<file path="config.mk">
export PLATFORM = asap7
export DESIGN_NAME = isp_awb_gain
export DESIGN_NICKNAME = d
export VERILOG_FILES = /design/src/rtl/isp_awb_pkg.sv /design/src/rtl/isp_awb_div.sv /design/src/rtl/isp_awb_gain.sv
export SDC_FILE = /design/constraint.sdc
export NUM_CORES = 1
export LEC_CHECK = 0
export CORE_MARGIN = 1.2
export CORE_UTILIZATION = 61
export CORNER = TC
export CTS_CLUSTER_SIZE = 14
export DETAILED_ROUTE_END_ITERATION = 12
export DONT_BUFFER_PORTS = 1
export GPL_ROUTABILITY_DRIVEN = 0
export PLACE_DENSITY = 0.82
export RECOVER_POWER = 25
export SKIP_CTS_REPAIR_TIMING = 1
export SLEW_MARGIN = 20
export SYNTH_ARGS = -nofsm -noshare
export SYNTH_HDL_FRONTEND = slang
export SYNTH_SLANG_ARGS = --single-unit
</file>
<file path="constraint.sdc">
# times in ps, capacitances in fF
create_clock -name pclk -period 2480 [get_ports pclk]
set_input_delay 248 -clock pclk [delete_from_list [all_inputs] [get_ports pclk]]
set_output_delay 248 -clock pclk [all_outputs]
set_load 3 [all_outputs]
</file>
<file path="src/rtl/isp_awb_pkg.sv">
// Shared constants and FSM encoding for the gray-world auto white balance stage.
// Gains are unsigned Q4.8: 12'h100 is unity and 12'hFFF is the largest gain.
package isp_awb_pkg;

    localparam int PIX_BITS = 8;
    localparam int GAIN_W   = 12;
    localparam int SUM_W    = PIX_BITS + 22;

    localparam logic [GAIN_W-1:0] GAIN_ONE = 12'h100;
    localparam logic [GAIN_W-1:0] GAIN_MAX = 12'hFFF;

    typedef enum logic [1:0] {
        ACCUM = 2'd0,
        DIV_R = 2'd1,
        DIV_B = 2'd2,
        PEND  = 2'd3
    } awb_state_t;

endpackage

</file>
<file path="src/rtl/isp_awb_div.sv">
// Serial restoring unsigned divider: one quotient bit per cycle, fixed latency.
// The quotient is clamped to GAIN_W bits; a zero divisor yields unity gain.
module isp_awb_div
    import isp_awb_pkg::*;
#(
    parameter int DIVIDEND_W = 38,
    parameter int DIVISOR_W  = 30
) (
    input  logic                  pclk,
    input  logic                  rst_n,
    input  logic                  start,
    input  logic [DIVIDEND_W-1:0] dividend,
    input  logic [DIVISOR_W-1:0]  divisor,
    output logic                  busy,
    output logic                  done,
    output logic [GAIN_W-1:0]     quotient
);

    localparam int CNT_W = $clog2(DIVIDEND_W + 1);

    // dq starts as the dividend; quotient bits shift in at the bottom as dividend bits leave the top.
    logic [DIVIDEND_W-1:0] dq;
    logic [DIVIDEND_W-1:0] dq_nxt;
    logic [DIVISOR_W-1:0]  rem;
    logic [DIVISOR_W-1:0]  rem_nxt;
    logic [DIVISOR_W-1:0]  dsr;
    logic [DIVISOR_W:0]    shifted;
    logic [DIVISOR_W:0]    diff;
    logic [CNT_W-1:0]      cnt;
    logic                  div_zero;

    always_comb begin
        shifted = {rem, dq[DIVIDEND_W-1]};
        diff    = shifted - {1'b0, dsr};
        rem_nxt = shifted[DIVISOR_W-1:0];
        dq_nxt  = {dq[DIVIDEND_W-2:0], 1'b0};
        if (shifted >= {1'b0, dsr}) begin
            rem_nxt = diff[DIVISOR_W-1:0];
            dq_nxt  = {dq[DIVIDEND_W-2:0], 1'b1};
        end
    end

    always_ff @(posedge pclk) begin
        if (!rst_n) begin
            dq       <= '0;
            rem      <= '0;
            dsr      <= '0;
            cnt      <= '0;
            div_zero <= 1'b0;
            busy     <= 1'b0;
            done     <= 1'b0;
            quotient <= '0;
        end else begin
            done <= 1'b0;
            if (start && !busy) begin
                dq       <= dividend;
                rem      <= '0;
                dsr      <= divisor;
                div_zero <= (divisor == '0);
                cnt      <= CNT_W'(DIVIDEND_W);
                busy     <= 1'b1;
            end else if (busy) begin
                dq  <= dq_nxt;
                rem <= rem_nxt;
                cnt <= cnt - CNT_W'(1);
                if (cnt == CNT_W'(1)) begin
                    busy <= 1'b0;
                    done <= 1'b1;
                    if (div_zero)
                        quotient <= GAIN_ONE;
                    else if (|dq_nxt[DIVIDEND_W-1:GAIN_W])
                        quotient <= GAIN_MAX;
                    else
                        quotient <= dq_nxt[GAIN_W-1:0];
                end
            end
        end
    end

endmodule

</file>
<file path="src/rtl/isp_awb_gain.sv">
// Gray-world AWB: accumulates per-channel frame sums, divides G/R and G/B between frames,
// commits gains at the next frame boundary and applies them through a 2-stage pipeline.
module isp_awb_gain
    import isp_awb_pkg::*;
#(
    parameter int BITS      = 8,
    parameter int WIDTH     = 1936,
    parameter int HEIGHT    = 1088,
    parameter int GAIN_FRAC = 8
) (
    input  logic                pclk,
    input  logic                rst_n,
    input  logic                awb_en,
    input  logic                in_valid,
    input  logic [3*BITS-1:0]   in_color,
    output logic                out_valid,
    output logic [3*BITS-1:0]   out_color,
    output logic [GAIN_W-1:0]   gain_r,
    output logic [GAIN_W-1:0]   gain_b,
    output logic                stat_done
);

    localparam int NPIX       = WIDTH * HEIGHT;
    localparam int CNT_W      = (NPIX > 1) ? $clog2(NPIX) : 1;
    localparam int DVD_W      = SUM_W + GAIN_FRAC;
    localparam int PROD_W     = BITS + GAIN_W;
    localparam int ROUND_HALF = 1 << (GAIN_FRAC - 1);
    localparam int SAT_MAX    = (1 << BITS) - 1;

    logic [BITS-1:0]   in_r;
    logic [BITS-1:0]   in_g;
    logic [BITS-1:0]   in_b;
    logic [CNT_W-1:0]  pix_cnt;
    logic              last_pix;
    logic [SUM_W-1:0]  sum_r, sum_g, sum_b;
    logic [SUM_W-1:0]  nxt_r, nxt_g, nxt_b;
    logic [SUM_W-1:0]  snap_r, snap_g, snap_b;
    awb_state_t        state;
    logic              accept;
    logic              div_kick;
    logic              div_busy;
    logic              div_done;
    logic [GAIN_W-1:0] div_quot;
    logic [DVD_W-1:0]  div_dividend;
    logic [SUM_W-1:0]  div_divisor;
    logic [GAIN_W-1:0] new_gain_r;
    logic [GAIN_W-1:0] new_gain_b;
    logic [GAIN_W-1:0] eff_r;
    logic [GAIN_W-1:0] eff_b;
    logic              s1_valid;
    logic [PROD_W-1:0] s1_prod_r;
    logic [PROD_W-1:0] s1_prod_b;
    logic [BITS-1:0]   s1_g;

    assign in_r     = in_color[3*BITS-1 -: BITS];
    assign in_g     = in_color[2*BITS-1 -: BITS];
    assign in_b     = in_color[BITS-1:0];
    assign last_pix = in_valid && (pix_cnt == CNT_W'(NPIX - 1));
    assign nxt_r    = sum_r + SUM_W'(in_r);
    assign nxt_g    = sum_g + SUM_W'(in_g);
    assign nxt_b    = sum_b + SUM_W'(in_b);

    // A frame end is only taken while the divider is free; otherwise that frame is skipped.
    assign accept   = last_pix && (state == ACCUM || state == PEND);

    always_ff @(posedge pclk) begin
        if (!rst_n) begin
            pix_cnt <= '0;
            sum_r   <= '0;
            sum_g   <= '0;
            sum_b   <= '0;
        end else if (in_valid) begin
            if (last_pix) begin
                pix_cnt <= '0;
                sum_r   <= '0;
                sum_g   <= '0;
                sum_b   <= '0;
            end else begin
                pix_cnt <= pix_cnt + CNT_W'(1);
                sum_r   <= nxt_r;
                sum_g   <= nxt_g;
                sum_b   <= nxt_b;
            end
        end
    end

    assign div_dividend = {snap_g, {GAIN_FRAC{1'b0}}};
    assign div_divisor  = (state == DIV_B) ? snap_b : snap_r;

    isp_awb_div #(
        .DIVIDEND_W (DVD_W),
        .DIVISOR_W  (SUM_W)
    ) u_div (
        .pclk     (pclk),
        .rst_n    (rst_n),
        .start    (div_kick),
        .dividend (div_dividend),
        .divisor  (div_divisor),
        .busy     (div_busy),
        .done     (div_done),
        .quotient (div_quot)
    );

    // div_kick is held until the divider reports busy, so each launch is seen exactly once.
    always_ff @(posedge pclk) begin
        if (!rst_n) begin
            state      <= ACCUM;
            snap_r     <= '0;
            snap_g     <= '0;
            snap_b     <= '0;
            div_kick   <= 1'b0;
            new_gain_r <= GAIN_ONE;
            new_gain_b <= GAIN_ONE;
            gain_r     <= GAIN_ONE;
            gain_b     <= GAIN_ONE;
            stat_done  <= 1'b0;
        end else begin
            stat_done <= 1'b0;
            if (div_kick && div_busy)
                div_kick <= 1'b0;
            if (accept) begin
                snap_r   <= nxt_r;
                snap_g   <= nxt_g;
                snap_b   <= nxt_b;
                state    <= DIV_R;
                div_kick <= 1'b1;
            end else begin
                unique case (state)
                    ACCUM: ;
                    DIV_R: begin
                        if (div_done) begin
                            new_gain_r <= div_quot;
                            state      <= DIV_B;
                            div_kick   <= 1'b1;
                        end
                    end
                    DIV_B: begin
                        if (div_done) begin
                            new_gain_b <= div_quot;
                            state      <= PEND;
                            stat_done  <= 1'b1;
                        end
                    end
                    PEND: begin
                        if (pix_cnt == '0 && !in_valid) begin
                            gain_r <= new_gain_r;
                            gain_b <= new_gain_b;
                            state  <= ACCUM;
                        end
                    end
                    default: state <= ACCUM;
                endcase
            end
        end
    end

    function automatic logic [BITS-1:0] round_sat(input logic [PROD_W-1:0] p);
        logic [PROD_W:0] t;
        t = {1'b0, p} + (PROD_W + 1)'(ROUND_HALF);
        t = t >> GAIN_FRAC;
        if (t > (PROD_W + 1)'(SAT_MAX))
            return {BITS{1'b1}};
        return t[BITS-1:0];
    endfunction

    always_comb begin
        eff_r = awb_en ? gain_r : GAIN_ONE;
        eff_b = awb_en ? gain_b : GAIN_ONE;
    end

    // Stage 1 multiplies, stage 2 rounds and saturates; G rides along at unity.
    always_ff @(posedge pclk) begin
        if (!rst_n) begin
            s1_valid  <= 1'b0;
            s1_prod_r <= '0;
            s1_prod_b <= '0;
            s1_g      <= '0;
            out_valid <= 1'b0;
            out_color <= '0;
        end else begin
            s1_valid  <= in_valid;
            out_valid <= s1_valid;
            if (in_valid) begin
                s1_prod_r <= PROD_W'(in_r) * PROD_W'(eff_r);
                s1_prod_b <= PROD_W'(in_b) * PROD_W'(eff_b);
                s1_g      <= in_g;
            end
            if (s1_valid)
                out_color <= {round_sat(s1_prod_r), s1_g, round_sat(s1_prod_b)};
        end
    end

endmodule

</file>
<file path="asap7_excerpts/config.mk">
# From asap7/config.mk (excerpt)
# A value set with ?= is a default, which the design's own settings replace.
export DONT_USE_CELLS          = *x1p*_ASAP7* *xp*_ASAP7*
export DONT_USE_CELLS          += SDF* ICG*
export IO_PLACER_H             ?= M4
export IO_PLACER_V             ?= M5
export PLACE_DENSITY ?= 0.60
export MIN_ROUTING_LAYER       ?= M2
export MIN_CLK_ROUTING_LAYER   ?= M4
export MAX_ROUTING_LAYER       ?= M7
</file>
<file path="asap7_excerpts/tech.lef">
# From asap7/lef/asap7_tech_1x_201209.lef (excerpt)
LAYER M1
  TYPE ROUTING ;
  DIRECTION VERTICAL ;
  PITCH 0.036 ;
  WIDTH 0.018 ;
END M1
LAYER M2
  TYPE ROUTING ;
  DIRECTION HORIZONTAL ;
  WIDTH 0.018 ;
  PITCH 0.045 0.036 ;
END M2
LAYER M3
  TYPE ROUTING ;
  DIRECTION VERTICAL ;
  PITCH 0.036 ;
  WIDTH 0.018 ;
END M3
LAYER M4
  TYPE ROUTING ;
  DIRECTION HORIZONTAL ;
  PITCH 0.048 ;
  WIDTH 0.024 ;
END M4
LAYER M5
  TYPE ROUTING ;
  DIRECTION VERTICAL ;
  PITCH 0.048 ;
  WIDTH 0.024 ;
END M5
LAYER M6
  TYPE ROUTING ;
  DIRECTION HORIZONTAL ;
  PITCH 0.064 ;
  WIDTH 0.032 ;
END M6
LAYER M7
  TYPE ROUTING ;
  DIRECTION VERTICAL ;
  PITCH 0.064 ;
  WIDTH 0.032 ;
  TYPE ROUTING ;
  DIRECTION VERTICAL ;
END M7
# From asap7/lef/asap7sc7p5t_28_R_1x_220121a.lef (excerpt)
SITE asap7sc7p5t
  CLASS CORE ;
  SIZE 0.054 BY 0.270 ;
END asap7sc7p5t
</file>
<file path="asap7_excerpts/setRC.tcl">
# From asap7/setRC.tcl (excerpt)
# kohm/um and fF/um, for estimates until the routed wires are extracted.
set_layer_rc -layer M2 -resistance 4.62311E-02 -capacitance 1.84542E-01
set_layer_rc -layer M3 -resistance 3.63251E-02 -capacitance 1.53955E-01
set_layer_rc -layer M4 -resistance 2.03083E-02 -capacitance 1.89434E-01
set_layer_rc -layer M5 -resistance 1.93005E-02 -capacitance 1.71593E-01
set_layer_rc -layer M6 -resistance 1.18619E-02 -capacitance 1.76146E-01
set_layer_rc -layer M7 -resistance 1.25311E-02 -capacitance 1.47030E-01
set_wire_rc -signal -resistance 3.23151E-02 -capacitance 1.73323E-01
set_wire_rc -clock -resistance 5.13971E-02 -capacitance 1.44549E-01
</file>
<file path="asap7_excerpts/cells.lib">
/* Parts of the Liberty data used for synthesis and timing (excerpt, values as in the source). It
   holds, for a selection of cell families, the type with the most total area after synthesis of run
   1. It also covers part of the worst setup path after layout of run 1. Delay tables are given for
   some arcs of that path, cut to the rows and columns near its slews and loads. Of an arc's
   conditions, only those that set its delay on the path are kept. Units and nominal conditions, the
   same in each file, are given once. Other cells, attributes and tables are omitted. */
/* asap7/lib/NLDM/asap7sc7p5t_INVBUF_RVT_TT_nldm_220122.lib.gz */
library (asap7sc7p5t_INVBUF_RVT_TT_nldm_211120) {
  delay_model : table_lookup;
  capacitive_load_unit (1,ff);
  leakage_power_unit : "1pW";
  time_unit : "1ps";
  voltage_unit : "1V";
  nom_temperature : 25;
  nom_voltage : 0.7;
  operating_conditions (PVT_0P7V_25C) {
    process : 1;
    temperature : 25;
    voltage : 0.7;
  }
  lu_table_template (delay_template_7x7_x1) {
    variable_1 : input_net_transition;
    variable_2 : total_output_net_capacitance;
  }
  cell (BUFx3_ASAP7_75t_R) {
    area : 0.08748;
    pin (Y) {
      direction : output;
      function : "A";
      timing () {
        related_pin : "A";
        timing_sense : positive_unate;
        timing_type : combinational;
        cell_fall (delay_template_7x7_x1) {
          index_1 ("40, 80, 160, 320");
          index_2 ("1.44, 2.88");
          values ( \
            "28.2286, 30.5576", \
            "36.802, 39.3076", \
            "48.5232, 51.374", \
            "64.3952, 67.6884" \
          );
        }
      }
    }
    pin (A) {
      direction : input;
      capacitance : 0.62959;
    }
  }
  cell (INVx1_ASAP7_75t_R) {
    area : 0.04374;
    pin (Y) {
      direction : output;
      function : "!A";
      timing () {
        related_pin : "A";
        timing_sense : negative_unate;
        timing_type : combinational;
        cell_fall (delay_template_7x7_x1) {
          index_1 ("80, 160, 320");
          index_2 ("23.04, 46.08");
          values ( \
            "105.158, 179.514", \
            "134.491, 208.906", \
            "182.428, 267.697" \
          );
        }
      }
    }
    pin (A) {
      direction : input;
      capacitance : 0.619928;
    }
  }
}
/* asap7/lib/NLDM/asap7sc7p5t_OA_RVT_TT_nldm_211120.lib.gz */
library (asap7sc7p5t_OA_RVT_TT_nldm_211120) {
  lu_table_template (delay_template_7x7_x1) {
    variable_1 : input_net_transition;
    variable_2 : total_output_net_capacitance;
  }
  cell (OA211x2_ASAP7_75t_R) {
    area : 0.11664;
    leakage_power () {
      value : 158.446;
    }
    pin (Y) {
      direction : output;
      function : "(A1 * B * C) + (A2 * B * C)";
    }
    pin (A1) {
      direction : input;
      capacitance : 0.488092;
    }
    pin (A2) {
      direction : input;
      capacitance : 0.516908;
    }
    pin (B) {
      direction : input;
      capacitance : 0.393812;
    }
    pin (C) {
      direction : input;
      capacitance : 0.404454;
    }
  }
  cell (OA21x2_ASAP7_75t_R) {
    area : 0.10206;
    pin (Y) {
      direction : output;
      function : "(A1 * B) + (A2 * B)";
      timing () {
        related_pin : "B";
        timing_sense : positive_unate;
        timing_type : combinational;
        when : "(A1 * !A2)";
        cell_fall (delay_template_7x7_x1) {
          index_1 ("5, 10, 20");
          index_2 ("1.44, 2.88");
          values ( \
            "16.9089, 19.8966", \
            "18.7101, 21.695", \
            "22.3075, 25.2924" \
          );
        }
      }
    }
    pin (A1) {
      direction : input;
      capacitance : 0.554684;
    }
    pin (A2) {
      direction : input;
      capacitance : 0.584891;
    }
    pin (B) {
      direction : input;
      capacitance : 0.572654;
    }
  }
}
/* asap7/lib/NLDM/asap7sc7p5t_SEQ_RVT_TT_nldm_220123.lib */
library (asap7sc7p5t_SEQ_RVT_TT_nldm_220123) {
  cell (DFFHQNx1_ASAP7_75t_R) {
    area : 0.2916;
    leakage_power () {
      value : 229.737;
    }
    pin (QN) {
      direction : output;
      function : "IQN";
    }
    pin (CLK) {
      direction : input;
      capacitance : 0.474736;
    }
    pin (D) {
      direction : input;
      capacitance : 0.558822;
    }
    ff (IQN,IQNN) {
      clocked_on : "CLK";
      next_state : "!D";
    }
  }
}
/* asap7/lib/NLDM/asap7sc7p5t_SIMPLE_RVT_TT_nldm_211120.lib.gz */
library (asap7sc7p5t_SIMPLE_RVT_TT_nldm_211120) {
  lu_table_template (delay_template_7x7_x1) {
    variable_1 : input_net_transition;
    variable_2 : total_output_net_capacitance;
  }
  cell (FAx1_ASAP7_75t_R) {
    area : 0.20412;
    leakage_power () {
      value : 212.189;
    }
    pin (CON) {
      direction : output;
      function : "(!A * !B) + (!A * !CI) + (!B * !CI)";
    }
    pin (SN) {
      direction : output;
      function : "(A * B * !CI) + (A * !B * CI) + (!A * B * CI) + (!A * !B * !CI)";
    }
    pin (A) {
      direction : input;
      capacitance : 1.82696;
    }
    pin (B) {
      direction : input;
      capacitance : 1.99671;
    }
    pin (CI) {
      direction : input;
      capacitance : 1.49446;
    }
  }
  cell (NOR2x2_ASAP7_75t_R) {
    area : 0.1458;
    pin (Y) {
      direction : output;
      function : "(!A * !B)";
      timing () {
        related_pin : "B";
        timing_sense : negative_unate;
        timing_type : combinational;
        cell_rise (delay_template_7x7_x1) {
          index_1 ("10, 20");
          index_2 ("1.44, 2.88");
          values ( \
            "9.89096, 12.8734", \
            "12.4282, 16.01" \
          );
        }
      }
    }
    pin (A) {
      direction : input;
      capacitance : 1.93079;
    }
    pin (B) {
      direction : input;
      capacitance : 2.05083;
    }
  }
  cell (OR3x1_ASAP7_75t_R) {
    area : 0.08748;
    pin (Y) {
      direction : output;
      function : "(A) + (B) + (C)";
      timing () {
        related_pin : "B";
        timing_sense : positive_unate;
        timing_type : combinational;
        cell_fall (delay_template_7x7_x1) {
          index_1 ("80, 160, 320");
          index_2 ("5.76, 11.52, 23.04, 46.08");
          values ( \
            "62.8343, 82.1971, 119.682, 194.327", \
            "73.5906, 93.0974, 131.046, 205.641", \
            "90.3937, 110.074, 147.822, 223.104" \
          );
        }
      }
    }
    pin (A) {
      direction : input;
      capacitance : 0.591509;
    }
    pin (B) {
      direction : input;
      capacitance : 0.553062;
    }
    pin (C) {
      direction : input;
      capacitance : 0.553348;
    }
  }
  cell (OR4x1_ASAP7_75t_R) {
    area : 0.10206;
    pin (Y) {
      direction : output;
      function : "(A) + (B) + (C) + (D)";
      timing () {
        related_pin : "C";
        timing_sense : positive_unate;
        timing_type : combinational;
        cell_fall (delay_template_7x7_x1) {
          index_1 ("40, 80");
          index_2 ("2.88, 5.76");
          values ( \
            "53.553, 64.5761", \
            "59.9944, 71.2785" \
          );
        }
      }
    }
    pin (A) {
      direction : input;
      capacitance : 0.596175;
    }
    pin (B) {
      direction : input;
      capacitance : 0.551855;
    }
    pin (C) {
      direction : input;
      capacitance : 0.547777;
    }
    pin (D) {
      direction : input;
      capacitance : 0.567232;
    }
  }
}
</file>
# After elaboration in Yosys (flattened, before gate mapping)
# Index checks and enable logic that the tools add are counted.
# word_totals
register_bits,447
latchBits,0
ram_bits,0
mem_bits_ro,0
inputBits,28
output_inout_bits,50
wordCells,124
memories,0
# classes
n_addsub,8
n_mul,2
div_mod_pow,0
n_lt_le_gt_ge,3
eq_ne,11
n_shift,0
muxes,39
n_bitwise,5
reduce_logical,25
# op_table
cell,count
2-to-1 mux 30 bit,5
adder 30 x 8 -> 30 bit,3
2-to-1 mux 38 bit,2
2-to-1 mux 12 bit,4
"adder 20 x 8 -> 21 bit, second input constant",2
multiplier 8 x 12 -> 20 bit,2
2-to-1 mux 8 bit,4
greater-or-equal comparator 31 x 30 -> 1 bit,1
zero test 30 bit,1
subtractor 30 bit,1
"> comparator 13 x 8 -> 1 bit, second input constant",2
OR reduction 26 bit,1
"adder 22 x 1 -> 22 bit, second input constant",1
"== test 22 bit, second input constant",1
zero test 22 bit,1
2-to-1 mux 22 bit,1
2-to-1 mux 1 bit,17
2-to-1 mux 6 bit,2
AND reduction 3 bit,4
"inequality test 3 x 2 -> 1 bit, second input constant",3
AND reduction 4 bit,2
"== test 6 x 1 -> 1 bit, second input constant",1
2-to-1 mux 2 bit,3
"inequality test 2 x 1 -> 1 bit, second input constant",3
other kinds (14),26

# Logic depth before layout (Yosys ltp)
# Gate-level depths: netlist of run 1.
# logic_depth
depth_word,6
depth_mapped,32
mapped_depth_nobuf,27

# Hierarchy
# From an unflattened synthesis of run 1, not the netlist that was laid out.
# hier_totals
cells_unflattened,3471
hier_area_um2,425.342
# modules_own_cells
mod,instances,cells_each,area_per_inst_um2,seq_area_each_um2
isp_awb_gain,1,2599,313.003,91.562
isp_awb_div,1,872,112.339,34.700

# Worst setup path after synthesis of run 1
# Ideal clock, no wire load.
# synth_timing
path_kind,input port to flip-flop
startpoint,input port awb_en
endpoint,register s1_prod_b[18]
setup_ps,20.5
arrival_ps,1209.0
required_time_ps,2459.5
setup_slack_ps,1250.5
stages,32
n_path_buf,7
path_cell_list,BUFx2 BUFx2 BUFx2 BUFx2 BUFx2 BUFx2 BUFx2 AND3x1 FAx1 XOR2x2 FAx1 INVx1 FAx1 INVx1 OA21x2 OA21x2 OAI21x1 AO221x1 NAND2x1 FAx1 MAJx2 MAJx2 MAJx2 MAJx2 MAJx2 MAJx2 OR3x1 OAI21x1 MAJx2 MAJx2 OR2x2 AO32x1
# synth_between
elab_chain_cells,2
# synth_rtl
element,line,text
from (decl),isp_awb_gain.sv:13,"input logic awb_en,"
2-to-1 mux 12 bit,isp_awb_gain.sv:168,eff_b = awb_en ? gain_b : GAIN_ONE;
multiplier 8 x 12 -> 20 bit,isp_awb_gain.sv:185,s1_prod_b <= PROD_W'(in_b) * PROD_W'(eff_b);
to (signal assigned),isp_awb_gain.sv:185,
to (decl),isp_awb_gain.sv:52,logic [PROD_W-1:0] s1_prod_b;
# No other way between the ends.
# A chain may end at the register's enable or synchronous reset.

# Worst setup path in the final report of run 1
# layout_timing
startpoint,input port in_valid
endpoint,register snap_g[28]
# layout_between
elab_chain_cells,2
# layout_rtl
element,line,text
from (decl),isp_awb_gain.sv:14,"input logic in_valid,"
logical AND 1 bit,isp_awb_gain.sv:58,assign last_pix = in_valid && (pix_cnt == CNT_W'(NPIX - 1));
logical AND 1 bit,isp_awb_gain.sv:64,assign accept = last_pix && (state == ACCUM || state == PEND);
to (signal assigned),isp_awb_gain.sv:123,snap_g <= nxt_g;
to (decl),isp_awb_gain.sv:37,"logic [SUM_W-1:0] snap_r, snap_g, snap_b;"
# No other way between the ends.

# Cells and area after synthesis of run 1, for the excerpt's cell types
# synth_cell_usage
cell,count,total_area_um2
DFFHQNx1,433,126.263
OA211x2,244,28.460
FAx1,120,24.494
OA21x2,177,18.065
INVx1,404,17.671
OR3x1,141,12.335
OR4x1,28,2.858
BUFx3,4,0.350
NOR2x2,2,0.292
types not in the excerpt (32),1739,182.133
all cells,3292,412.920

# Cell delays on the worst setup path of the routed design of run 1
# Loads are pin plus wire capacitance. Wire resistance can move a delay away from a plain table lookup.
# layout_path_start
path_kind,input port to flip-flop
port_arrival_ps,248.0
# layout_path_arcs
cell,pins,edges,input_wire_delay_ps,in_slew_ps,fanout,output_load_fF,arc_delay_ps
INVx1,A to Y,rise to fall,46.9,148.7,25,29.59,146.0
OR3x1,A to Y,fall to fall,4.6,232.7,4,3.52,75.7
OR3x1,C to Y,fall to fall,0.3,35.0,4,3.06,44.0
OR2x2,B to Y,fall to fall,0.2,28.7,3,2.45,32.2
OR3x1,C to Y,fall to fall,0.2,15.3,4,3.04,40.1
OR2x2,B to Y,fall to fall,0.3,28.5,3,2.36,32.0
OR3x1,C to Y,fall to fall,0.1,15.1,8,7.13,54.0
OR4x1,C to Y,fall to fall,0.8,57.1,2,2.90,56.3
BUFx6f,A to Y,fall to fall,0.1,30.1,63,58.60,40.7
OR3x1,B to Y,fall to fall,15.4,95.8,13,13.94,88.0
BUFx3,A to Y,fall to fall,7.1,111.6,1,2.60,43.4
BUFx16f,A to Y,fall to fall,0.4,14.6,34,32.60,24.2
BUFx16f,A to Y,fall to fall,14.5,51.0,33,29.60,34.4
OR3x1,A to Y,fall to fall,21.4,70.6,1,0.62,40.9
OA21x2,B to Y,fall to fall,0.0,12.6,1,2.13,21.0
NOR2x2,B to Y,fall to rise,0.2,18.3,1,0.70,10.2
# layout_capture
arrival_ps,1143.8
required_time_ps,2547.4
setup_slack_ps,1403.6

==> out/results.ini, run 1 <==
[synthesis]
synth.cell_area_um2=413
synth_largest_area_cell=DFFHQNx1_ASAP7_75t_R
synth_instances=3292
yosysMostFrequentCell=DFFHQNx1_ASAP7_75t_R
postSynth.asyncResetShare_pct=0
netlist-cell-type-count=41
netlist_top_cells_area=DFFHQNx1_ASAP7_75t_R, OA211x2_ASAP7_75t_R, FAx1_ASAP7_75t_R
synth_top_flop_cell=DFFHQNx1_ASAP7_75t_R
yosys_register_bits=433
postSynthAreaPerCell_um2=0.125
synth_sequential_area_ratio_pct=30.6
synth_nets=3440
synth_top_area_share_pct=30.6
synthesis.yosys.warnings=1
post_synth_most_frequent_cells=DFFHQNx1_ASAP7_75t_R, INVx1_ASAP7_75t_R, AND3x1_ASAP7_75t_R

[worst_hold_path]
whs_endpoint=snap_g[22]
hp-class=flip-flop to flip-flop
number_of_cells_traversed_by_the_worst_hold_path=1
min_from=snap_g[22]

[timing]
fin_skew_ps=9.18
timing.setup.tns_ps=0
max_freq_mhz=929
worst_pin_slew_ps=434
max_slew_margin_pct=-35.6
drv_slew=236
rsz0062_at_grt=false
finalCritPeriodShare_pct=43.4
finalSetupViolCount=0
final-hold-violation-count=0
post-route-min-period_ps=1076

[clock_tree]
tritoncts=done
insertion_delay_ps=93
cts_inserted_buffers=36
clk_path_buf_depth=3
cts.reportedPaths.clkPinSlew_ps=14
cts_sinks=433
cts_root_buf=BUFx8_ASAP7_75t_R
ctsHtreeMaxLevel=2

[power]
power_leakage_nw=417
power.density_nw_per_um2=1010
switching_share_pct=23.1
comb_power_share_pct=8.2
power.sequential.fraction_pct=51.1
cellInternalPower_mw=0.325
power.ir.vdd_worst_v=0.000720
net-switching-power_mw=0.0976
p_clk_share_pct=40.8

[cells_and_area]
diodes=0
drive_gt1_share_pct=30.9
final_cell_area_um2=418
layout.nets=3278
syn_to_final_growth_pct=1.24
fillerInstances=3160

[worst_setup_path]
worstReg2RegStart=sum_r[0]
timing_worst_setup_path_type=input pin to flip-flop
r2r.worst_path.cells=23
critical_path_arrival_ps=1144
worst-r2r-setup-slack_ps=1547
cp_max_fo=96
endpoint_type_of_the_worst_setup_path=flip-flop
r2r-end=snap_r[29]
cp-start-kind=input pin
worstPathRequired_ps=2547

[drt]
detailedRoute.firstPassIterationCount=4
dr.first_iter.drc_count=719
detail_route.drc_violations=0
drt-total-wl_um=8260
detail-route-antenna-nets=0
route.vias.total=28500
drt-wirelength-per-cell_um=2.45
drt-vias-per-instance=8.45

[die]
die_h_um=28.4
fp.dieW_um=28.4
number_of_placement_rows=95
starting_density_of_the_core_pct=62.0
io_pins=78
die_ar_um2=808
core-area_um2=666

[placement]
placed_area_um2=404
number_of_i_o_port_buffers=0
dp_hpwl_um=5590

[global_route]
grt_use_total_pct=12.0
overflow=0
grt_pass1_wl_um=13000
grt_start_max_net_pins=267
first_global_vias=25900

[run_status]
failed_checks=slew limit
status=complete, but fails checks

[run]
timing.max_cap.violations=0

[worst max-delay path, cell delays in order]
cell and delay, ps:
INVx1_ASAP7_75t_R 146, OR3x1_ASAP7_75t_R 76, OR3x1_ASAP7_75t_R 44, OR2x2_ASAP7_75t_R 32, OR3x1_ASAP7_75t_R 40, OR2x2_ASAP7_75t_R 32
OR3x1_ASAP7_75t_R 54, OR4x1_ASAP7_75t_R 56, BUFx6f_ASAP7_75t_R 41, OR3x1_ASAP7_75t_R 88, BUFx3_ASAP7_75t_R 43, BUFx16f_ASAP7_75t_R 24
BUFx16f_ASAP7_75t_R 34, OR3x1_ASAP7_75t_R 41, OA21x2_ASAP7_75t_R 21, NOR2x2_ASAP7_75t_R 10
[registers in the layout, indices dropped and copies added, names as in the netlist, 22 cells and up]
| name | cells |
|---|---|
| u_div.dsr | 30 |
| sum_b | 30 |
| sum_g | 30 |
| snap_b | 30 |
| pix_cnt | 22 |
| sum_r | 30 |
| snap_g | 30 |
| u_div.dq | 38 |
| snap_r | 30 |
| out_color | 24 |
| u_div.rem | 30 |
[kinds of logic after synthesis]
family	Yosys count	synth area share, %
AO/OA/AOI/OAI	810	22.8
XOR/XNOR	202	7.85
adder cells (fa/ha/maj)	187	8.06
buffers and inverters	631	8.41
flip-flops	433	30.6
AND/OR/NAND/NOR	1029	22.3
[final cells by class]
class	count	area, um^2	area share (%)
Timing Repair Buffer	27	3.28	0.785
Clock inverter	2	0.525	0.126
Clock buffer	44	11.4	2.73
Multi-Input combinational cell	2228	252	60.3
Inverter	404	17.7	4.23
Tap cell	238	6.94	1.66
Sequential cell	433	126	30.2
[power groups by stage]
stage / sequential (mW) / combinational (mW) / clock (mW)
after floorplan: 0.221 / 0.0363 / 0
after global placement: 0.222 / 0.0325 / 0
after detailed placement: 0.222 / 0.0330 / 0
after CTS: 0.216 / 0.0331 / 0.173
after global routing: 0.216 / 0.0359 / 0.179
final: 0.216 / 0.0345 / 0.172
[worst max path at each step]
stage / startpoint / endpoint / slack, ps
6_report: in_valid / snap_g[28] / 1404
5_1_grt: in_valid / snap_b[21] / 1399
4_1_cts: in_color[16] / snap_r[28] / 1475
3_5_place_dp: in_color[16] / snap_r[28] / 1384
3_3_place_gp: in_color[16] / snap_r[28] / 1398
2_1_floorplan: awb_en / s1_prod_b[18] / 1251
[per-stage QoR]
step           hold slack, ps  power (mW)  std cells  util, %  setup slack, ps
4_1_cts                  52.3       0.423       3365     62.5             1475
5_1_grt                  53.9       0.431       3376     62.7             1399
3_3_place_gp             51.3       0.254       3319     60.7             1398
6_report                 52.4       0.423       3376     62.7             1404
2_1_floorplan            48.9       0.257       3292        -             1251
3_5_place_dp             52.2       0.255       3319     60.7             1384
[routing by layer]
| layer | part of all wire, % | wire length (um) | global-route usage, % |
|---|---|---|---|
| M7 | 0 | 0 | 0 |
| M6 | 0.036 | 3 | 0 |
| M5 | 2.6 | 214 | 1.97 |
| M4 | 12 | 1030 | 2.99 |
| M3 | 50 | 4110 | 25.0 |
| M2 | 35 | 2910 | 28.7 |
[placed cells by master (no fill, tap or decap), types with 28 or more instances in the layout]
| cell type | netlist | layout |
|---|---|---|
| XOR2x2_ASAP7_75t_R | 60 | 60 |
| AOI21x1_ASAP7_75t_R | 46 | 46 |
| AND4x1_ASAP7_75t_R | 31 | 31 |
| AOI211x1_ASAP7_75t_R | 80 | 80 |
| NOR2x1_ASAP7_75t_R | 130 | 130 |
| INVx1_ASAP7_75t_R | 404 | 403 |
| NAND2x1_ASAP7_75t_R | 217 | 217 |
| BUFx16f_ASAP7_75t_R | 0 | 34 |
| OA211x2_ASAP7_75t_R | 244 | 244 |
| OAI21x1_ASAP7_75t_R | 59 | 59 |
| OR2x2_ASAP7_75t_R | 87 | 87 |
| AND2x2_ASAP7_75t_R | 101 | 101 |
| OA21x2_ASAP7_75t_R | 177 | 177 |
| DFFHQNx1_ASAP7_75t_R | 433 | 433 |
| AO21x1_ASAP7_75t_R | 146 | 146 |
| FAx1_ASAP7_75t_R | 120 | 120 |
| AND3x1_ASAP7_75t_R | 260 | 260 |
| MAJx2_ASAP7_75t_R | 67 | 67 |
| OR3x1_ASAP7_75t_R | 141 | 141 |
| OR4x1_ASAP7_75t_R | 28 | 28 |
| XNOR2x2_ASAP7_75t_R | 142 | 142 |
No activity file was read; power rests on OpenSTA's default activity.
==> inputs of run 2 (changes only) <==
clock period = 1094 ps   (was 2480 ps; I/O delays follow)
==> out/results.ini, run 2 (synthesis gave the netlist of run 1 again) <==
[worst_setup_path]
path_cells=INVx1 -> AND2x2 -> FAx1 -> INVx1 -> FAx1 -> MAJx2 -> AO21x1 -> OAI21x1 -> MAJx2 -> MAJx2 -> FAx1 -> OR5x1 -> OR3x1 -> OR2x2 -> OR3x2 -> OR3x1 -> OR4x1 -> OR3x1 -> OR2x2 -> OR4x1 -> NOR2x1 -> XNOR2x2 -> OA211x2
r2r.worst_path.cells=23  ; unchanged
timing.critical_path.max_delay_family=simple AND/OR/NAND/NOR gates
worstPathRequired_ps=1173  ; -1374 ps
worst-r2r-setup-slack_ps=162  ; -1385 ps
timing_worst_setup_path_type=flip-flop to flip-flop
endpoint_type_of_the_worst_setup_path=flip-flop
r2r-end=snap_r[29]
cp-start-kind=flip-flop
worstReg2RegStart=sum_r[0]
cp_slowest_cell=OR5x1_ASAP7_75t_R
cp-startpoint=sum_r[0]
slowest_delay_ps=82  ; -64 ps
crit_buf_inv=2  ; -3
cp_max_fo=9  ; -91%
critical_path_arrival_ps=1011  ; -133 ps

[cells_and_area]
layout.cells.most_common_list=DFFHQNx1_ASAP7_75t_R, INVx1_ASAP7_75t_R, AND3x1_ASAP7_75t_R
mostFrequentLayoutCell=DFFHQNx1_ASAP7_75t_R
drive_gt1_share_pct=31.0  ; +0.066 points
syn_to_final_growth_pct=1.26  ; about the same
registers.top_by_ff_count=u_div.dq
largest_register_ffs=38  ; unchanged
layout.nets=3279  ; +0.031%
diodes=0  ; unchanged
final_cell_area_um2=418  ; about the same

[drt]
route.vias.total=28300  ; -0.69%
drt-vias-per-instance=8.38  ; -0.78%
detail-route-antenna-nets=0  ; unchanged
dr.first_iter.drc_count=845  ; +18%
wl_m4_um=1090  ; +6.4%
drt-total-wl_um=8290  ; +0.35%
detailedRoute.firstPassIterationCount=4  ; unchanged
drt-wirelength-per-cell_um=2.45  ; +0.26%
maxUsedRoutingLayer=M5
detail_route.drc_violations=0  ; unchanged
route.m3.wl_um=4150  ; +1.0%
wl_m2_um=2850  ; -2.1%

[clock_tree]
ctsHtreeMaxLevel=2  ; unchanged
cts.reportedPaths.clkPinSlew_ps=13  ; about the same
cts_root_buf=BUFx8_ASAP7_75t_R
clk_path_buf_depth=3  ; unchanged
insertion_delay_ps=94  ; about the same
cts_sinks=433  ; unchanged
cts_inserted_buffers=36  ; unchanged
tritoncts=done

[timing]
rsz0062_at_grt=false
fin_hold_ws_ps=17.3  ; -35.0 ps
fin_skew_ps=8.90  ; -0.289 ps
max_slew_margin_pct=-64.1  ; -28 points
max_freq_mhz=1070
finalCritPeriodShare_pct=85.2
worst_pin_slew_ps=525  ; +91.0 ps
post-route-min-period_ps=932
drv_slew=290  ; +23%
timing.setup.tns_ps=0  ; unchanged
finalSetupViolCount=0  ; unchanged
final-hold-violation-count=0  ; unchanged

[run_status]
failed_checks=capacitance limit, slew limit
status=complete, but fails checks

[global_route]
first_global_vias=25900  ; +0.019%
grt_pass1_wl_um=13100  ; +0.15%
grt_start_max_net_pins=267  ; unchanged
overflow=0  ; unchanged
grt_use_total_pct=12.1  ; +0.065 points

[die]
number_of_placement_rows=95  ; unchanged
die_ar_um2=808  ; unchanged
io_pins=78  ; unchanged
fp.dieW_um=28.4  ; unchanged
die_h_um=28.4  ; unchanged
starting_density_of_the_core_pct=62.0  ; unchanged
core-area_um2=666  ; unchanged

[power]
power_leakage_nw=417  ; -0.11%
power.ir.vdd_worst_v=0.00191  ; +160%
power.density_nw_per_um2=2320  ; +130%

[run]
timing.max_cap.violations=1  ; +1

[placement]
dp_hpwl_um=5730  ; +2.5%
number_of_i_o_port_buffers=0  ; unchanged
placed_area_um2=405  ; +0.10%

[worst_hold_path]
hp-class=input pin to flip-flop
number_of_cells_traversed_by_the_worst_hold_path=1  ; unchanged
min_from=rst_n
whs_endpoint=pix_cnt[1]

[run 2: through the flow]
| step | instances | setup slack [ps] | util (%) | power (mW) |
|---|---|---|---|---|
| after floorplan | 3292 | 3.15 | - | 0.583 |
| after global placement | 3323 | 149 | 60.8 | 0.576 |
| after detailed placement | 3323 | 142 | 60.8 | 0.577 |
| after CTS | 3371 | 170 | 62.6 | 0.965 |
| after global routing | 3379 | 138 | 62.8 | 0.987 |
| final | 3379 | 162 | 62.8 | 0.970 |
[run 2: layout make-up]
type | instances | area (um^2)
clock inverters | 2 | 0.292
fillers | 3172 | 248
inverters | 404 | 17.7
clock buffers | 46 | 11.8
multi-input cells | 2228 | 252
repair buffers | 28 | 3.19
well taps | 238 | 6.94
flip-flops and latches | 433 | 126
[run 2: where the power goes]
| group | leakage (nW) | total, mW | internal [mW] | switching (mW) |
|---|---|---|---|---|
| Combinational | 303 | 0.0806 | 0.0377 | 0.0426 |
| Sequential | 95.2 | 0.490 | 0.482 | 0.00745 |
| Clock | 18.6 | 0.399 | 0.225 | 0.175 |
[run 2: worst max path at each step]
| stage | endpoint | depth (start not counted) |
|---|---|---|
| after floorplan | s1_prod_b[18] | 32 |
| after global placement | snap_r[28] | 23 |
| after detailed placement | snap_r[28] | 23 |
| after CTS | snap_r[28] | 24 |
| after global routing | s1_prod_b[18] | 26 |
| final | snap_r[29] | 23 |
[run 2: layer usage]
metal / global-route usage [%] / up-vias
M3: 25.2 / 1939
M4: 3.07 / 162
M1: - / 10600
M5: 2.11 / 0
M6: 0 / 0
M7: 0 / -
M2: 28.5 / 15600
==> inputs of run 3 (changes only) <==
CORE_UTILIZATION = 40   (was 61)
PLACE_DENSITY = 0.6   (was 0.82)
==> out/results.ini, run 3 (synthesis gave the netlist of run 1 again) <==
[run_status]
status=complete, but fails checks
failed_checks=capacitance limit, slew limit

[power]
report.power.total_mw=0.971  ; +0.15%
cellInternalPower_mw=0.742  ; -0.29%
p_clk_share_pct=41.4  ; +0.2 points
net-switching-power_mw=0.228  ; +1.6%
power.ir.vdd_worst_v=0.00168  ; -12%
power_leakage_nw=416  ; -0.13%
power.sequential.fraction_pct=50.4  ; about the same
comb_power_share_pct=8.2  ; about the same
power.density_nw_per_um2=2320  ; -0.17%
switching_share_pct=23.5  ; +0.34 points

[drt]
route.vias.total=27900  ; -1.5%
detail-route-antenna-nets=0  ; unchanged
dr.first_iter.drc_count=733  ; -13%
detailedRoute.firstPassIterationCount=4  ; unchanged
drt-wirelength-per-cell_um=2.58  ; +5.0%
drt-vias-per-instance=8.12  ; -3.1%
drt-total-wl_um=8850  ; +6.8%
detail_route.drc_violations=0  ; unchanged

[clock_tree]
ctsHtreeMaxLevel=2  ; unchanged
cts_root_buf=BUFx8_ASAP7_75t_R
cts_sinks=433  ; unchanged
cts.reportedPaths.clkPinSlew_ps=14  ; about the same
clk_path_buf_depth=3  ; unchanged
insertion_delay_ps=95  ; about the same
cts_inserted_buffers=36  ; unchanged
tritoncts=done

[worst_setup_path]
worstReg2RegStart=sum_r[0]
path_cells=INVx1 -> AND2x2 -> FAx1 -> INVx1 -> FAx1 -> MAJx2 -> AO21x1 -> OAI21x1 -> MAJx2 -> MAJx2 -> FAx1 -> OR5x1 -> OR3x1 -> OR2x2 -> OR3x2 -> OR3x1 -> OR4x1 -> OR3x1 -> OR2x2 -> OR4x1 -> NOR2x1 -> XNOR2x2 -> OA211x2
endpoint_type_of_the_worst_setup_path=flip-flop
worst-r2r-setup-slack_ps=174  ; +12 ps
slowest_delay_ps=81  ; -2 ps
timing_worst_setup_path_type=flip-flop to flip-flop
cp_slowest_cell=OR5x1_ASAP7_75t_R
critical_path_arrival_ps=999  ; -12 ps
cp_max_fo=9  ; unchanged
cp-start-kind=flip-flop
r2r.worst_path.cells=23  ; unchanged
r2r-end=snap_r[29]
worstPathRequired_ps=1173  ; about the same

[placement]
placed_area_um2=407  ; +0.50%
dp_cells=3384  ; +1.8%
number_of_i_o_port_buffers=0  ; unchanged
dp_hpwl_um=5920  ; +3.3%

[timing]
post-route-min-period_ps=920  ; -12.1 ps
max_slew_margin_pct=-98.6  ; -34 points
worst_pin_slew_ps=635  ; +110 ps
max_freq_mhz=1090  ; +1.3%
timing.setup.tns_ps=0  ; unchanged
finalSetupViolCount=0  ; unchanged
fin_skew_ps=9.47  ; +0.579 ps
drv_slew=228  ; -21%
final-hold-violation-count=0  ; unchanged
finalCritPeriodShare_pct=84.1  ; -1.1 points
rsz0062_at_grt=false

[cells_and_area]
diodes=0  ; unchanged
fillerInstances=5074  ; +60%
syn_to_final_growth_pct=1.58
registers.top_by_ff_count=u_div.dq
drive_gt1_share_pct=31.0  ; about the same
layout.cells.most_common_list=DFFHQNx1_ASAP7_75t_R, INVx1_ASAP7_75t_R, AND3x1_ASAP7_75t_R
mostFrequentLayoutCell=DFFHQNx1_ASAP7_75t_R
final_cell_area_um2=419  ; +0.32%
layout.nets=3278  ; -0.030%
finalNonFillerCells=3434  ; +1.6%
largest_register_ffs=38  ; unchanged

[worst_hold_path]
hp-class=input pin to flip-flop
min_from=rst_n
whs_endpoint=sum_b[21]
number_of_cells_traversed_by_the_worst_hold_path=1  ; unchanged

[global_route]
overflow=0  ; unchanged
grt_use_m2_pct=21.8  ; -6.7 points
globalRoutem4Util_pct=1.87  ; -1.2 points
groute.layer.m3.usage_pct=17.6  ; -7.7 points
grt_use_total_pct=8.73  ; -3.4 points
first_global_vias=24600  ; -4.8%
most_utilized_layer_in_the_global_route_result=M2
grt_pass1_wl_um=13600  ; +4.2%
grt_start_max_net_pins=267  ; unchanged

[die]
number_of_placement_rows=118  ; +24%
core-area_um2=1020  ; +53%
starting_density_of_the_core_pct=40.4  ; -22 points
fp.dieW_um=34.5  ; +22%
io_pins=78  ; unchanged
die_ar_um2=1190  ; +48%
die_h_um=34.5  ; +22%

[run]
timing.max_cap.violations=1  ; unchanged

-- run 3: changes by cell type in the layout (fill, tap and decap cells not counted), moves of 2 or more --
cell | previous run | this run
BUFx6f_ASAP7_75t_R | 6 | 4
BUFx3_ASAP7_75t_R | 15 | 18
BUFx16f_ASAP7_75t_R | 34 | 32
BUFx2_ASAP7_75t_R | 14 | 11
INVx1_ASAP7_75t_R | 403 | 401
-- run 3: critical path: cells and delay by family (launching register included) --
family	cells	cell delay, ps
buffers and inverters	2	39
AO/OA/AOI/OAI	3	68
flip-flops	1	60
adder cells (fa/ha/maj)	6	186
AND/OR/NAND/NOR	11	509
XOR/XNOR	1	39
-- run 3: how the worst max path moves through the flow --
stage | startpoint | to | slack, ps
after floorplan | awb_en | s1_prod_b[18] | 3
after global placement | in_color[16] | snap_r[28] | 152
after detailed placement | in_color[16] | snap_r[28] | 144
after CTS | gain_b[2] | s1_prod_b[18] | 178
after global routing | gain_b[2] | s1_prod_b[18] | 140
final | sum_r[0] | snap_r[29] | 174
-- run 3: power by group through the flow --
stage / registers [mW] / logic [mW] / clock network [mW]
after CTS: 0.490 / 0.0755 / 0.406
after detailed placement: 0.502 / 0.0752 / 0
after floorplan: 0.501 / 0.0819 / 0
final: 0.489 / 0.0801 / 0.402
after global placement: 0.502 / 0.0750 / 0
after global routing: 0.489 / 0.0840 / 0.421
-- run 3: stage by stage --
step,setup slack [ps],utilization [%],hold WS [ps]
global placement,152,39.8,50.1
finish,174,41.0,19.5
floorplan,3.15,-,48.9
CTS,178,41.0,24.4
global route,140,41.0,12.4
detailed placement,144,39.8,50.7
-- run 3: cell type report --
| cell class | instances | area [um^2] | share of cell area [%] |
|---|---|---|---|
| timing repair buffer | 27 | 2.89 | 0.688 |
| multi-input combinational | 2228 | 252 | 60.1 |
| clock inverter | 2 | 0.292 | 0.0695 |
| inverter | 404 | 17.8 | 4.23 |
| sequential | 433 | 126 | 30.1 |
| tap | 296 | 8.63 | 2.06 |
| clock buffer | 44 | 11.6 | 2.78 |
-- run 3: metal layers --
metal	vias to the layer above	wire length (um)
M7	-	0
M6	0	0
M5	0	156
M4	120	695
M3	1228	4290
M2	16000	3710
M1	10600	-
